`src/rtl/datapath_pkg.sv`:
```
`default_nettype none
// +----------------------------------------------------------------------+
// | datapath_pkg : shared opcodes, INSTR layout and sequencer states      |
// | Rev 1.0                                                              |
// +----------------------------------------------------------------------+
package datapath_pkg;

  localparam int DW_DEF = 16;
  localparam int AW_DEF = 3;

  localparam logic [3:0] FS_MOVA  = 4'b0000;
  localparam logic [3:0] FS_INCA  = 4'b0001;
  localparam logic [3:0] FS_ADD   = 4'b0010;
  localparam logic [3:0] FS_ADDC  = 4'b0011;
  localparam logic [3:0] FS_ADDNB = 4'b0100;
  localparam logic [3:0] FS_SUB   = 4'b0101;
  localparam logic [3:0] FS_DECA  = 4'b0110;
  localparam logic [3:0] FS_TRA   = 4'b0111;
  localparam logic [3:0] FS_AND   = 4'b1000;
  localparam logic [3:0] FS_OR    = 4'b1001;
  localparam logic [3:0] FS_XOR   = 4'b1010;
  localparam logic [3:0] FS_NOTA  = 4'b1011;
  localparam logic [3:0] FS_MOVB  = 4'b1100;
  localparam logic [3:0] FS_SHRB  = 4'b1101;
  localparam logic [3:0] FS_SHLB  = 4'b1110;
  localparam logic [3:0] FS_HOLD  = 4'b1111;

  localparam int FS_MSB = 15;
  localparam int FS_LSB = 12;
  localparam int DA_MSB = 11;
  localparam int DA_LSB = 9;
  localparam int AA_MSB = 8;
  localparam int AA_LSB = 6;
  localparam int BA_MSB = 5;
  localparam int BA_LSB = 3;
  localparam int MB_BIT = 2;
  localparam int RW_BIT = 1;

  localparam logic [1:0] S_IDLE  = 2'b00;
  localparam logic [1:0] S_FETCH = 2'b01;
  localparam logic [1:0] S_EXEC  = 2'b10;
  localparam logic [1:0] S_WB    = 2'b11;

  typedef struct packed {
    logic [3:0] fs;
    logic [2:0] da;
    logic [2:0] aa;
    logic [2:0] ba;
    logic       mb;
    logic       rw;
  } instr_t;

  // Bit 0 of INSTR is reserved, so only [15:1] is decoded.
  function automatic instr_t decode(input logic [15:1] w);
    instr_t d;
    d.fs = w[FS_MSB:FS_LSB];
    d.da = w[DA_MSB:DA_LSB];
    d.aa = w[AA_MSB:AA_LSB];
    d.ba = w[BA_MSB:BA_LSB];
    d.mb = w[MB_BIT];
    d.rw = w[RW_BIT];
    return d;
  endfunction

endpackage
`default_nettype wire

```
`src/rtl/regfile_2r1w.sv`:
```
`default_nettype none
// +----------------------------------------------------------------------+
// | regfile_2r1w : 2**AW x DW register file, 2 async reads + debug read,  |
// | one synchronous write. Rev 1.0                                        |
// +----------------------------------------------------------------------+
module regfile_2r1w #(
  parameter int DW = 16,
  parameter int AW = 3
) (
  input  logic          CLK,
  input  logic          RESET,
  input  logic          i_we,
  input  logic [AW-1:0] i_waddr,
  input  logic [DW-1:0] i_wdata,
  input  logic [AW-1:0] i_raddr_a,
  output logic [DW-1:0] o_rdata_a,
  input  logic [AW-1:0] i_raddr_b,
  output logic [DW-1:0] o_rdata_b,
  input  logic [AW-1:0] i_dbg_addr,
  output logic [DW-1:0] o_dbg_data
);

  localparam int c_DEPTH = 2 ** AW;

  logic [DW-1:0] r_mem [c_DEPTH];

  always_ff @(posedge CLK or posedge RESET) begin
    if (RESET) begin
      for (int i = 0; i < c_DEPTH; i++) r_mem[i] <= '0;
    end else if (i_we) begin
      r_mem[i_waddr] <= i_wdata;
    end
  end

  assign o_rdata_a  = r_mem[i_raddr_a];
  assign o_rdata_b  = r_mem[i_raddr_b];
  assign o_dbg_data = r_mem[i_dbg_addr];

endmodule
`default_nettype wire

```
`src/rtl/datapath_seq.sv`:
```
`default_nettype none
// +----------------------------------------------------------------------+
// | datapath_seq : operand-fetch / write-back sequencer around the        |
// | function unit. Rev 1.0                                                |
// +----------------------------------------------------------------------+
module datapath_seq
  import datapath_pkg::*;
#(
  parameter int DW     = DW_DEF,
  parameter int AW     = AW_DEF,
  parameter int SETTLE = 1
) (
  input  logic          CLK,
  input  logic          RESET,
  input  logic [15:0]   INSTR,
  input  logic          IVALID,
  output logic          IREADY,
  output logic [3:0]    FU_FS,
  output logic [DW-1:0] FU_A,
  output logic [DW-1:0] FU_B,
  input  logic [DW-1:0] FU_D,
  input  logic          FU_V,
  input  logic          FU_C,
  input  logic          FU_N,
  input  logic          FU_Z,
  output logic [3:0]    STATUS,
  output logic          BUSY,
  input  logic [AW-1:0] DBG_ADDR,
  output logic [DW-1:0] DBG_DATA
);

  localparam int              c_CW   = (SETTLE > 1) ? $clog2(SETTLE) : 1;
  localparam logic [c_CW-1:0] c_LAST = c_CW'(SETTLE - 1);

  logic [1:0]      r_state;
  logic [1:0]      w_next;
  instr_t          r_ir;
  logic [c_CW-1:0] r_cnt;
  logic [3:0]      r_fs;
  logic [DW-1:0]   r_a;
  logic [DW-1:0]   r_b;
  logic [3:0]      r_status;
  logic [DW-1:0]   w_rdata_a;
  logic [DW-1:0]   w_rdata_b;
  logic            w_we;
  logic            w_accept;
  logic            w_unused_rsvd;

  assign w_unused_rsvd = INSTR[0];
  assign w_accept      = IVALID && (r_state == S_IDLE);

  always_ff @(posedge CLK or posedge RESET) begin
    if (RESET) r_state <= S_IDLE;
    else       r_state <= w_next;
  end

  always_comb begin
    w_next = r_state;
    case (r_state)
      S_IDLE:  if (IVALID) w_next = S_FETCH;
      S_FETCH: w_next = S_EXEC;
      S_EXEC:  if (r_cnt == c_LAST) w_next = S_WB;
      S_WB:    w_next = S_IDLE;
      default: w_next = S_IDLE;
    endcase
  end

  always_comb begin
    IREADY = (r_state == S_IDLE);
    BUSY   = (r_state != S_IDLE);
    w_we   = (r_state == S_WB) && r_ir.rw;
  end

  // Operand registers only move in FETCH so the function unit sees no
  // input activity while the sequencer is idle.
  always_ff @(posedge CLK or posedge RESET) begin
    if (RESET) begin
      r_ir     <= '0;
      r_cnt    <= '0;
      r_fs     <= FS_HOLD;
      r_a      <= '0;
      r_b      <= '0;
      r_status <= '0;
    end else begin
      if (w_accept) r_ir <= decode(INSTR[15:1]);
      r_cnt <= (r_state == S_EXEC) ? r_cnt + 1'b1 : '0;
      if (r_state == S_FETCH) begin
        r_fs <= r_ir.fs;
        r_a  <= w_rdata_a;
        r_b  <= r_ir.mb ? DW'(r_ir.ba) : w_rdata_b;
      end
      if (r_state == S_WB) r_status <= {FU_V, FU_C, FU_N, FU_Z};
    end
  end

  assign FU_FS  = r_fs;
  assign FU_A   = r_a;
  assign FU_B   = r_b;
  assign STATUS = r_status;

  regfile_2r1w #(
    .DW (DW),
    .AW (AW)
  ) u_rf (
    .CLK        (CLK),
    .RESET      (RESET),
    .i_we       (w_we),
    .i_waddr    (r_ir.da),
    .i_wdata    (FU_D),
    .i_raddr_a  (r_ir.aa),
    .o_rdata_a  (w_rdata_a),
    .i_raddr_b  (r_ir.ba),
    .o_rdata_b  (w_rdata_b),
    .i_dbg_addr (DBG_ADDR),
    .o_dbg_data (DBG_DATA)
  );

endmodule
`default_nettype wire
```
`config.mk`:
```
export PLATFORM = asap7
export DESIGN_NAME = datapath_seq
export DESIGN_NICKNAME = d
export VERILOG_FILES = /design/src/rtl/datapath_pkg.sv /design/src/rtl/regfile_2r1w.sv /design/src/rtl/datapath_seq.sv
export SDC_FILE = /design/constraint.sdc
export NUM_CORES = 1
export LEC_CHECK = 0
export ABC_CLOCK_PERIOD_IN_PS = 1720
export BUFFER_PORTS_ARGS = -buffer_cell BUFx2_ASAP7_75t_R
export CAP_MARGIN = 0
export CORE_MARGIN = 1
export CORE_UTILIZATION = 50
export CORNER = WC
export DETAILED_ROUTE_END_ITERATION = 16
export PLACE_DENSITY_LB_ADDON = 0.15
export SLEW_MARGIN = 25
export SYNTH_ARGS = -nofsm -noshare
export SYNTH_HDL_FRONTEND = slang
export SYNTH_SLANG_ARGS = --single-unit
```
`constraint.sdc`:
```
# times in ps, capacitances in fF
create_clock -name CLK -period 1720 [get_ports CLK]
set_clock_uncertainty 5 [all_clocks]
set_input_delay 516 -clock CLK [delete_from_list [all_inputs] [get_ports CLK]]
set_output_delay 516 -clock CLK [all_outputs]
set_load 3 [all_outputs]
```
=== After elaboration in Yosys (flattened, before gate mapping) ===
Index checks and enable logic that the tools add are counted.

* Add/sub/neg operators: 1
* Equality and inequality tests: 5
* Mux-type cells: 17
* Order comparisons: 5
* Reductions and logical operators: 6
* Bitwise operators: 4

{| class="wikitable"
|+ Operator list
! cell !! number
|-
| $bmux W16 S3 || 3
|-
| $bwmux W128 || 1
|-
| $mux W16 || 8
|-
| $demux W16 S3 || 1
|-
| $ge A4 B4 Y1 const B || 4
|-
| $not A3 Y4 || 4
|-
| $pmux W2 S4 || 1
|-
| $eq A2 B2 Y1 const B || 2
|-
| $lt A4 B1 Y1 const B || 1
|-
| $mux W2 || 2
|-
| $ne A2 B2 Y1 const B || 2
|-
| $logic_and A1 B1 Y1 || 3
|-
| $eq A2 B1 Y1 const B || 1
|-
| $logic_not A2 Y1 || 1
|-
| $reduce_and A2 Y1 || 1
|-
| $reduce_bool A2 Y1 || 1
|-
| $add A1 B1 Y1 const B || 1
|-
| $mux W1 || 1
|}

* Output and inout port bits: 58
* Input bits: 42
* Bits in registers: 186
* Logic and storage cells: 58

=== Depth between registers and ports, before layout ===
Gate-level depths: netlist (run 1).

* Depth in word-level cells: 6
* Mapped depth: 8
* Mapped depth without buffers: 4

=== Hierarchy ===
From an unflattened synthesis (run 1), not the netlist that was laid out.

* Cells, all modules: 1277
* Area, all modules: 172.554 µm²

{| class="wikitable"
|+ By module, submodules not included
! module !! seq. area each (µm²) !! times used !! cells an instance !! area each (µm²)
|-
| regfile_2r1w || 48.522 || 1 || 1021 || 133.538
|-
| datapath_seq || 21.987 || 1 || 256 || 39.016
|}

=== Worst setup path before layout (run 1) ===
OpenSTA, ideal clock, no wires.

* Path kind: input port to output port
* From: input port DBG_ADDR[1]
* To: output port DBG_DATA[0]
* Path slack: 432.4 ps
* Buffers on the path: 2
* Arrival: 766.6 ps
* Data required time: 1199.0 ps
* Stages: 6
* Cell sequence: BUFx2 > BUFx2 > NOR2x1 > AO21x1 > AO21x1 > OA21x2

* Word-level cells in the longest chain between the ends: 4

{| class="wikitable"
|+ Ends and longest elaborated chain
! element !! RTL line !! RTL
|-
| from (decl) || datapath_seq.sv:28 || <nowiki>input logic [AW-1:0] DBG_ADDR,</nowiki>
|-
| $not A3 Y4 (not written as such) || regfile_2r1w.sv:37 || <nowiki>assign o_dbg_data = r_mem[i_dbg_addr];</nowiki>
|-
| $bmux W16 S3 || regfile_2r1w.sv:37 ||
|-
| $mux W16 (not written as such) (2 in a row) || regfile_2r1w.sv:37 ||
|-
| to (decl) || datapath_seq.sv:29 || <nowiki>output logic [DW-1:0] DBG_DATA</nowiki>
|}

No other way between the ends. The select of a mux whose other input is x is not followed.

=== Final worst setup path (run 1) ===
* From: input port DBG_ADDR[0]
* To: output port DBG_DATA[10]

Same word-level chain as after synthesis.

==> results of run 1 <==
-- registers in the layout, summed over array words and instances (netlist names) --
register    count
u_rf.r_mem    128
r_state         2
FU_A           16
r_cnt           1
r_ir           15
FU_FS           4
FU_B           16
STATUS          4
-- cell type report --
class / count / area (µm²) / area share
multi-input combinational: 874 / 85.4 / 0.445
sequential: 186 / 70.5 / 0.368
inverter: 150 / 6.63 / 0.0346
tap: 136 / 3.97 / 0.0207
clock buffer: 24 / 4.58 / 0.0239
clock inverter: 5 / 0.394 / 0.00205
timing repair buffer: 137 / 12.2 / 0.0636
tie: 186 / 8.14 / 0.0424
-- layer usage --
layer | global-route usage | share of wire | wire [µm]
M7 | 0 | 0 | 0
M6 | 0 | 0.0015 | 7
M5 | 0.0244 | 0.020 | 91
M4 | 0.0364 | 0.13 | 596
M3 | 0.251 | 0.48 | 2210
M2 | 0.308 | 0.36 | 1660
-- kinds of logic after synthesis --
kind of cell / Yosys count / share of synthesized area
AOI/OAI and AO/OA: 448 / 0.273
xor gates and xnor gates: 1 / 0.000918
buffers and inverters: 286 / 0.107
DFF: 186 / 0.404
other: 1 / 0.000250
and+or+nand+nor: 425 / 0.215
-- critical path, delay by kind of cell --
family,cells,cell delay [ps]
and+or+nand+nor,1,46
AOI/OAI and AO/OA,2,139
buffers and inverters,3,221
-- path summary, 6_finish.rpt --
check                       startpoint        endpoint  slack, ps  cells past startpoint
max                        DBG_ADDR[0]    DBG_DATA[10]        260                      6
min                              r_cnt           r_cnt         89                      1
max reg2reg                 r_state[1]  u_rf.r_mem[75]       1121                      5
min reg2reg                      r_cnt           r_cnt         89                      1
max in group asynchronous        RESET  u_rf.r_mem[87]        884                      6
min in group asynchronous        RESET   u_rf.r_mem[1]        412                      2
-- cells in the final DEF (no fill, tap or decap), types with 5 or more instances in the layout --
cell,instances
BUFx10,21
TIEHIx1,186
OA21x2,220
INVx1,147
BUFx16f,5
NOR2x1,20
NAND2x1,322
BUFx5,5
DFFASRHQNx1,186
AO21x1,50
OA211x2,163
BUFx2,118
OR4x1,17
AND2x2,6
OR3x1,50
AO32x1,14
-- power by group --
| group | total [mW] | switching, mW | internal, mW |
|---|---|---|---|
| combinational | 0.359 | 0.167 | 0.191 |
| clock | 0.0800 | 0.0362 | 0.0438 |
| sequential | 0.227 | 0.0531 | 0.173 |
==> out/results.ini, run 1 <==
[routing]
via_per_inst = 7.95
routed_wire_length_per_instance_um = 2.69
route.antenna.remaining_nets = 0
detailedRoute.firstIterationViolations = 355
drt_drc_violations_left = 0
first_pass_iters = 7
vias = 13500
routed_wl_mm = 4.57

[clocking]
cts_post_setup_buffers_inserted = 0
post_cts_resized = 0
cts_tree = built
cts_max_path_buffers = 2
h-tree-depth = 4
clock_tree_root_buffer_cell = BUFx4
tritoncts_num_sinks = 186
clk-insertion-delay-late_ps = 130
cts_hold_repair.buffers = 0
clk_pin_slew_ps = 25
tritoncts.num_buffers = 17

[logic_synthesis]
synth_seq_area_share = 0.404
total_of_warnings_raised_by_yosys = 1
cell_area_after_synthesis_um2 = 175
synth_cells = 1347
post_synthesis_async_set_or_reset_flop_share = 1.00
post-synth-top-area-fraction = 0.404
synth_area_per_inst_um2 = 0.130
postSynthRegisterBits = 186
synth_top_area_cell = DFFASRHQNx1
netlist_top_cells_count = NAND2x1, OA21x2, DFFASRHQNx1
postSynth.topFlopCell = DFFASRHQNx1
yosys.cell_count.top_type = NAND2x1
synth.area.top_cells = DFFASRHQNx1, NAND2x1, OA21x2, OA211x2, INVx1
synth.distinct_cells = 24

[power]
leakage_nw = 1730
p_per_area_mw_per_mm2 = 3470
p_total_mw = 0.665
vdd_ir_drop_max_v = 0.00119

[placement]
pre_cts_ws_ps = 256
place_congestion = 0.577
place_area_um2 = 185
dp.final_hpwl_mm = 2.96
cell_count_post_placement = 1661
port_buffer_cells = 98

[global_routing]
global_route.usage.total = 0.127
grt_overflow = 0
grt_pass1_vias = 11200
grt_start_max_net_pins = 84
first_pass_grt_wire_length_mm = 6.64

[setup_path]
critical_path.startpoint_type = primary input
timing.critical_path.slowest_stage_cell = INVx2
cpPeakStageDelay_ps = 112
timing.setup.critical_path_class = in -> out
end_kind = output pin
timing.critical_path.cells = BUFx2, INVx2, OA211x2, OR3x1, OA21x2, BUFx2
cp_common_cell = BUFx2
cp_max_fo = 32
worst-endpoint-required_ps = 1199
worst_ep_arrival_time_ps = 939

[finish]
nets = 1594
post-route-cell-area_um2 = 192
stdcell_count = 1698
antenna_cells = 0
syn_to_final_growth_pct = 9.82
finalCoreUtilization = 0.561
nFillCells = 1871
final_layout_size_suffix_gt1_frac = 0.362

[floorplanning]
floorplan_die_area_um2 = 428
start_util = 0.511
floorplan.core_area_um2 = 342
placementRows = 68
floorplan.die.width_um = 20.7
vertical_die_dimension_um = 20.7
io_count = 100

[sta]
report.final.slew_viol_count = 0
timing.slew.headroom = 0.226
rsz0062_at_grt = no
fin_setup_tns_ps = 0
setup_viol = 0
layout_min_cycle_time_ps = 1460
final_critical_path_setup_slack_ps = 260
fin_worst_hold_slack_ps = 89.3
final_hold_viols = 0
timing_worst_slew_pin_value_ps = 248
fmaxAchievable_mhz = 685
finalCritPeriodShare = 0.849

[status]
run_status = finished clean

[hold_path]
hold_path_class = reg -> reg

[run]
drv.max_cap_violation_count = 0

Power figures use the tool's default switching activity.
==> inputs of run 2 (changes only) <==
--- a/config.mk
+++ b/config.mk
@@ -5,7 +5,7 @@
 export SDC_FILE = /design/constraint.sdc
 export NUM_CORES = 1
 export LEC_CHECK = 0
-export ABC_CLOCK_PERIOD_IN_PS = 1720
+export ABC_CLOCK_PERIOD_IN_PS = 1500
 export BUFFER_PORTS_ARGS = -buffer_cell BUFx2_ASAP7_75t_R
 export CAP_MARGIN = 0
 export CORE_MARGIN = 1
==> constraint.sdc (replaced) <==
# times in ps, capacitances in fF
create_clock -name CLK -period 1500 [get_ports CLK]
set_clock_uncertainty 5 [all_clocks]
set_input_delay 450 -clock CLK [delete_from_list [all_inputs] [get_ports CLK]]
set_output_delay 450 -clock CLK [all_outputs]
set_load 3 [all_outputs]
==> out/results.ini, run 2 (synthesized netlist as in run 1, its figures left out) <==
[floorplanning]
floorplan.core_area_um2 = 342
floorplan_die_area_um2 = 428
vertical_die_dimension_um = 20.7
placementRows = 68
start_util = 0.511
io_count = 100
floorplan.die.width_um = 20.7

[clocking]
tritoncts_num_sinks = 186
tritoncts.num_buffers = 17
clk_pin_slew_ps = 26
cts_post_setup_buffers_inserted = 0
clock_tree_root_buffer_cell = BUFx4
h-tree-depth = 4
clk-insertion-delay-late_ps = 132
post_cts_resized = 0
cts_tree = built
cts_max_path_buffers = 2
cts_hold_repair.buffers = 0

[power]
p_per_area_mw_per_mm2 = 3960
vdd_ir_drop_max_v = 0.00114
leakage_nw = 1760
p_total_mw = 0.765

[finish]
largest-register = u_rf.r_mem
largest_reg_flops = 128
antenna_cells = 0
most-common-layout-cells = NAND2x1, OA21x2, DFFASRHQNx1, TIEHIx1, OA211x2
syn_to_final_growth_pct = 10.7
post-route-cell-area_um2 = 193
nets = 1601
final_layout_size_suffix_gt1_frac = 0.365
final_common_cell = NAND2x1

[sta]
final_hold_viols = 0
final_critical_path_setup_slack_ps = 207
fin_worst_hold_slack_ps = 91.3
layout_min_cycle_time_ps = 1293
finalCritPeriodShare = 0.862
report.final.slew_viol_count = 0
timing.slew.headroom = 0.273
fmaxAchievable_mhz = 773
rsz0062_at_grt = no
fin_setup_tns_ps = 0
setup_viol = 0
timing_worst_slew_pin_value_ps = 233

[global_routing]
m2_usage = 0.309
grt_start_max_net_pins = 91
m4_usage = 0.0347
global_route.usage.total = 0.126
first_pass_grt_wire_length_mm = 6.60
grt_pass1_vias = 11000
grt.m3_usage = 0.252
grt_overflow = 0
global_route.peak_usage_layer = M2

[routing]
routed_wl_mm = 4.51
via_per_inst = 7.84
detailedRoute.firstIterationViolations = 341
drt_drc_violations_left = 0
vias = 13400
wl_m2_mm = 1.66
first_pass_iters = 4
routed_wire_length_per_instance_um = 2.64
m3RoutedLength_mm = 2.19
m4RoutedLength_um = 596
route.antenna.remaining_nets = 0

[setup_path]
worst-endpoint-required_ps = 1045
worst_ep_arrival_time_ps = 838
critical_path.startpoint_type = primary input
r2r_start = r_state[1]
end_kind = output pin
rrSetupSlack_ps = 912
cp_max_fo = 70
timing.setup.critical_path_class = in -> out
worst_setup_path_startpoint = DBG_ADDR[1]

[placement]
pre_cts_ws_ps = 201
place_congestion = 0.581
dp.final_hpwl_mm = 2.97
port_buffer_cells = 98
place_area_um2 = 185

[run]
drv.max_cap_violation_count = 0

[hold_path]
hold_path_class = reg -> reg
worstHoldStart = r_cnt

[status]
run_status = finished clean

==> run 2: changes by cell type in the layout (fill, tap and decap cells not counted), sizes merged <==
cell,before,now
BUF,161,165
CKINVDC,0,1
INV,155,160
==> run 2: worst max-delay path, cell delays in order <==
cell	delay [ps]
BUFx5	85
BUFx5	100
NAND2x1	19
OA211x2	55
AO21x1	37
OA21x2	42
BUFx2	39
==> run 2: area by class of cell <==
cell class                      count  area (µm²)
Sequential cell                   186        70.5
Fill cell                        1895         149
Tie cell                          186        8.14
Clock inverter                     11        1.25
Inverter                          150        6.65
Tap cell                          136        3.97
Clock buffer                       21        3.99
Multi-Input combinational cell    874        85.4
Timing Repair Buffer              144        13.4
==> run 2: per-stage QoR <==
step                 util  cells
detailed placement  0.541   1664
global route        0.565   1708
CTS                 0.556   1696
finish              0.565   1708
global placement    0.539   1660
floorplan               -   1532
==> run 2: per-layer routing <==
| metal | share of wire | up-vias |
|---|---|---|
| M1 | - | 4745 |
| M2 | 0.37 | 7551 |
| M3 | 0.48 | 1007 |
| M4 | 0.13 | 84 |
| M5 | 0.016 | 0 |
| M6 | 0 | 0 |
| M7 | 0 | - |
==> run 2: path summary, 6_finish.rpt <==
check | endpoint | depth (start not counted)
worst max-delay path | DBG_DATA[6] | 7
worst min-delay path | r_cnt | 1
worst max register to register | u_rf.r_mem[39] | 5
worst min register to register | r_cnt | 1
max in group asynchronous | FU_FS[3] | 4
min in group asynchronous | u_rf.r_mem[108] | 2
==> run 2: power by group <==
| part | total (mW) | internal [mW] | switching, mW |
|---|---|---|---|
| clock | 0.0918 | 0.0463 | 0.0454 |
| combinational | 0.414 | 0.220 | 0.193 |
| sequential | 0.259 | 0.198 | 0.0600 |
| total | 0.765 | 0.465 | 0.298 |
==> inputs of run 3 (changes only) <==
--- a/config.mk
+++ b/config.mk
@@ -5,7 +5,7 @@
 export SDC_FILE = /design/constraint.sdc
 export NUM_CORES = 1
 export LEC_CHECK = 0
-export ABC_CLOCK_PERIOD_IN_PS = 1500
+export ABC_CLOCK_PERIOD_IN_PS = 1540
 export BUFFER_PORTS_ARGS = -buffer_cell BUFx2_ASAP7_75t_R
 export CAP_MARGIN = 0
 export CORE_MARGIN = 1
==> constraint.sdc (replaced) <==
# times in ps, capacitances in fF
create_clock -name CLK -period 1540 [get_ports CLK]
set_clock_uncertainty 5 [all_clocks]
set_input_delay 462 -clock CLK [delete_from_list [all_inputs] [get_ports CLK]]
set_output_delay 462 -clock CLK [all_outputs]
set_load 3 [all_outputs]
==> out/results.ini, run 3 (synthesized netlist as in run 1, its figures left out) <==
[clocking]
post_cts_resized = 0
cts_post_setup_buffers_inserted = 0
cts_max_path_buffers = 2
cts_hold_repair.buffers = 0
clk-insertion-delay-late_ps = 133
tritoncts.num_buffers = 17
h-tree-depth = 4
clk_pin_slew_ps = 27
tritoncts_num_sinks = 186
clock_tree_root_buffer_cell = BUFx4
cts_tree = built

[global_routing]
global_route.usage.total = 0.123
grt_overflow = 0
grt_start_max_net_pins = 86
grt_pass1_vias = 11100
first_pass_grt_wire_length_mm = 6.51

[floorplanning]
floorplan_die_area_um2 = 428
placementRows = 68
vertical_die_dimension_um = 20.7
start_util = 0.511
floorplan.core_area_um2 = 342
io_count = 100
floorplan.die.width_um = 20.7

[setup_path]
worst_ep_arrival_time_ps = 933
crit_cells = 6
end_kind = output pin
cp_max_fo = 33
crit_end = DBG_DATA[5]
number_of_cells_on_the_worst_reg_to_reg_path = 5
timing.critical_path.cells = BUFx2, INVx2, OA211x2, AO21x1, OA21x2, BUFx2
reg2reg_to = u_rf.r_mem[39]
r2r_start = r_state[1]
worst_setup_path_startpoint = DBG_ADDR[0]
timing.critical_path.slowest_stage_cell = INVx2
critical_path.startpoint_type = primary input
worst-endpoint-required_ps = 1073
critPathBufInv = 3
gate_family_responsible_for_the_most_delay_along_the_worst_path = buffers and inverters
cpPeakStageDelay_ps = 128
rrSetupSlack_ps = 953
cp_common_cell = BUFx2
timing.setup.critical_path_class = in -> out

[placement]
place_congestion = 0.590
port_buffer_cells = 98
dp.final_hpwl_mm = 2.95

[power]
combPwrFrac = 0.539
p_seq_frac = 0.340
netSwitchingFraction = 0.388
p_total_mw = 0.743
internal_dissipation_mw = 0.453
vdd_ir_drop_max_v = 0.00134
power.net_switching_mw = 0.288
p_per_area_mw_per_mm2 = 3840
leakage_nw = 1770
p_clk_frac = 0.121

[status]
run_status = finished clean

[sta]
timing_worst_slew_pin_value_ps = 251
layout_min_cycle_time_ps = 1400
setup_viol = 0
fin_setup_tns_ps = 0
fin_worst_hold_slack_ps = 88.2
rsz0062_at_grt = no
fmaxAchievable_mhz = 714
finalCritPeriodShare = 0.909
timing.slew.headroom = 0.216
final_hold_viols = 0
report.final.slew_viol_count = 0

[routing]
first_pass_iters = 4
routed_wl_mm = 4.40
routed_wire_length_per_instance_um = 2.57
route.antenna.remaining_nets = 0
via_per_inst = 7.73
vias = 13200
detailedRoute.firstIterationViolations = 361
drt_drc_violations_left = 0

[hold_path]
hold_path_class = reg -> reg

[finish]
antenna_cells = 0
final_common_cell = NAND2x1
largest_reg_flops = 128
nets = 1602
final_layout_size_suffix_gt1_frac = 0.366
nFillCells = 1865
syn_to_final_growth_pct = 10.7
largest-register = u_rf.r_mem
most-common-layout-cells = NAND2x1, OA21x2, DFFASRHQNx1, TIEHIx1, OA211x2

[run]
drv.max_cap_violation_count = 0

## run 3: cell types whose count changed in the layout (fill, tap and decap cells not counted), sizes merged
cell,before,now
CKINVDC,1,0
INV,160,161
BUF,165,166
## run 3: worst min-delay path by stage
stage                     startpoint     to  slack, ps  cells past startpoint
after global routing           r_cnt  r_cnt         92                      1
after detailed placement       r_cnt  r_cnt         88                      1
after floorplan                r_cnt  r_cnt         84                      1
after global placement         r_cnt  r_cnt         87                      1
final                          r_cnt  r_cnt         88                      1
after CTS                      r_cnt  r_cnt         88                      1
## run 3: final cells by class
class                      instances  area [µm²]  share of cell area
timing repair buffer             145        13.6              0.0703
tie                              186        8.14              0.0421
multi-input combinational        874        85.4               0.442
inverter                         150        6.66              0.0345
clock buffer                      21        4.05              0.0210
sequential                       186        70.5               0.365
clock inverter                    11        1.04             0.00535
tap                              136        3.97              0.0205
## run 3: per-layer routing
layer | vias to the layer above | global-route usage | wire (µm)
M2 | 7430 | 0.299 | 1610
M1 | 4747 | - | -
M6 | 0 | 0 | 0
M5 | 0 | 0.0241 | 97
M3 | 933 | 0.242 | 2120
M7 | - | 0 | 0
M4 | 96 | 0.0395 | 570
## run 3: power by group through the flow
stage / Clock (mW) / Combinational (mW) / Sequential [mW]
4_1_cts: 0.0904 / 0.394 / 0.252
3_3_place_gp: 0 / 0.384 / 0.254
6_report: 0.0900 / 0.401 / 0.252
2_1_floorplan: 0 / 0.361 / 0.248
5_1_grt: 0.0942 / 0.418 / 0.256
3_5_place_dp: 0 / 0.392 / 0.254
## run 3: through the flow
| stage | std cells | util | area [µm²] | setup slack [ps] |
|---|---|---|---|---|
| 2_1_floorplan | 1532 | - | 183 | 360 |
| 3_3_place_gp | 1658 | 0.538 | 184 | 145 |
| 3_5_place_dp | 1667 | 0.543 | 186 | 147 |
| 4_1_cts | 1699 | 0.558 | 191 | 146 |
| 5_1_grt | 1709 | 0.565 | 193 | 132 |
| 6_report | 1709 | 0.565 | 193 | 140 |
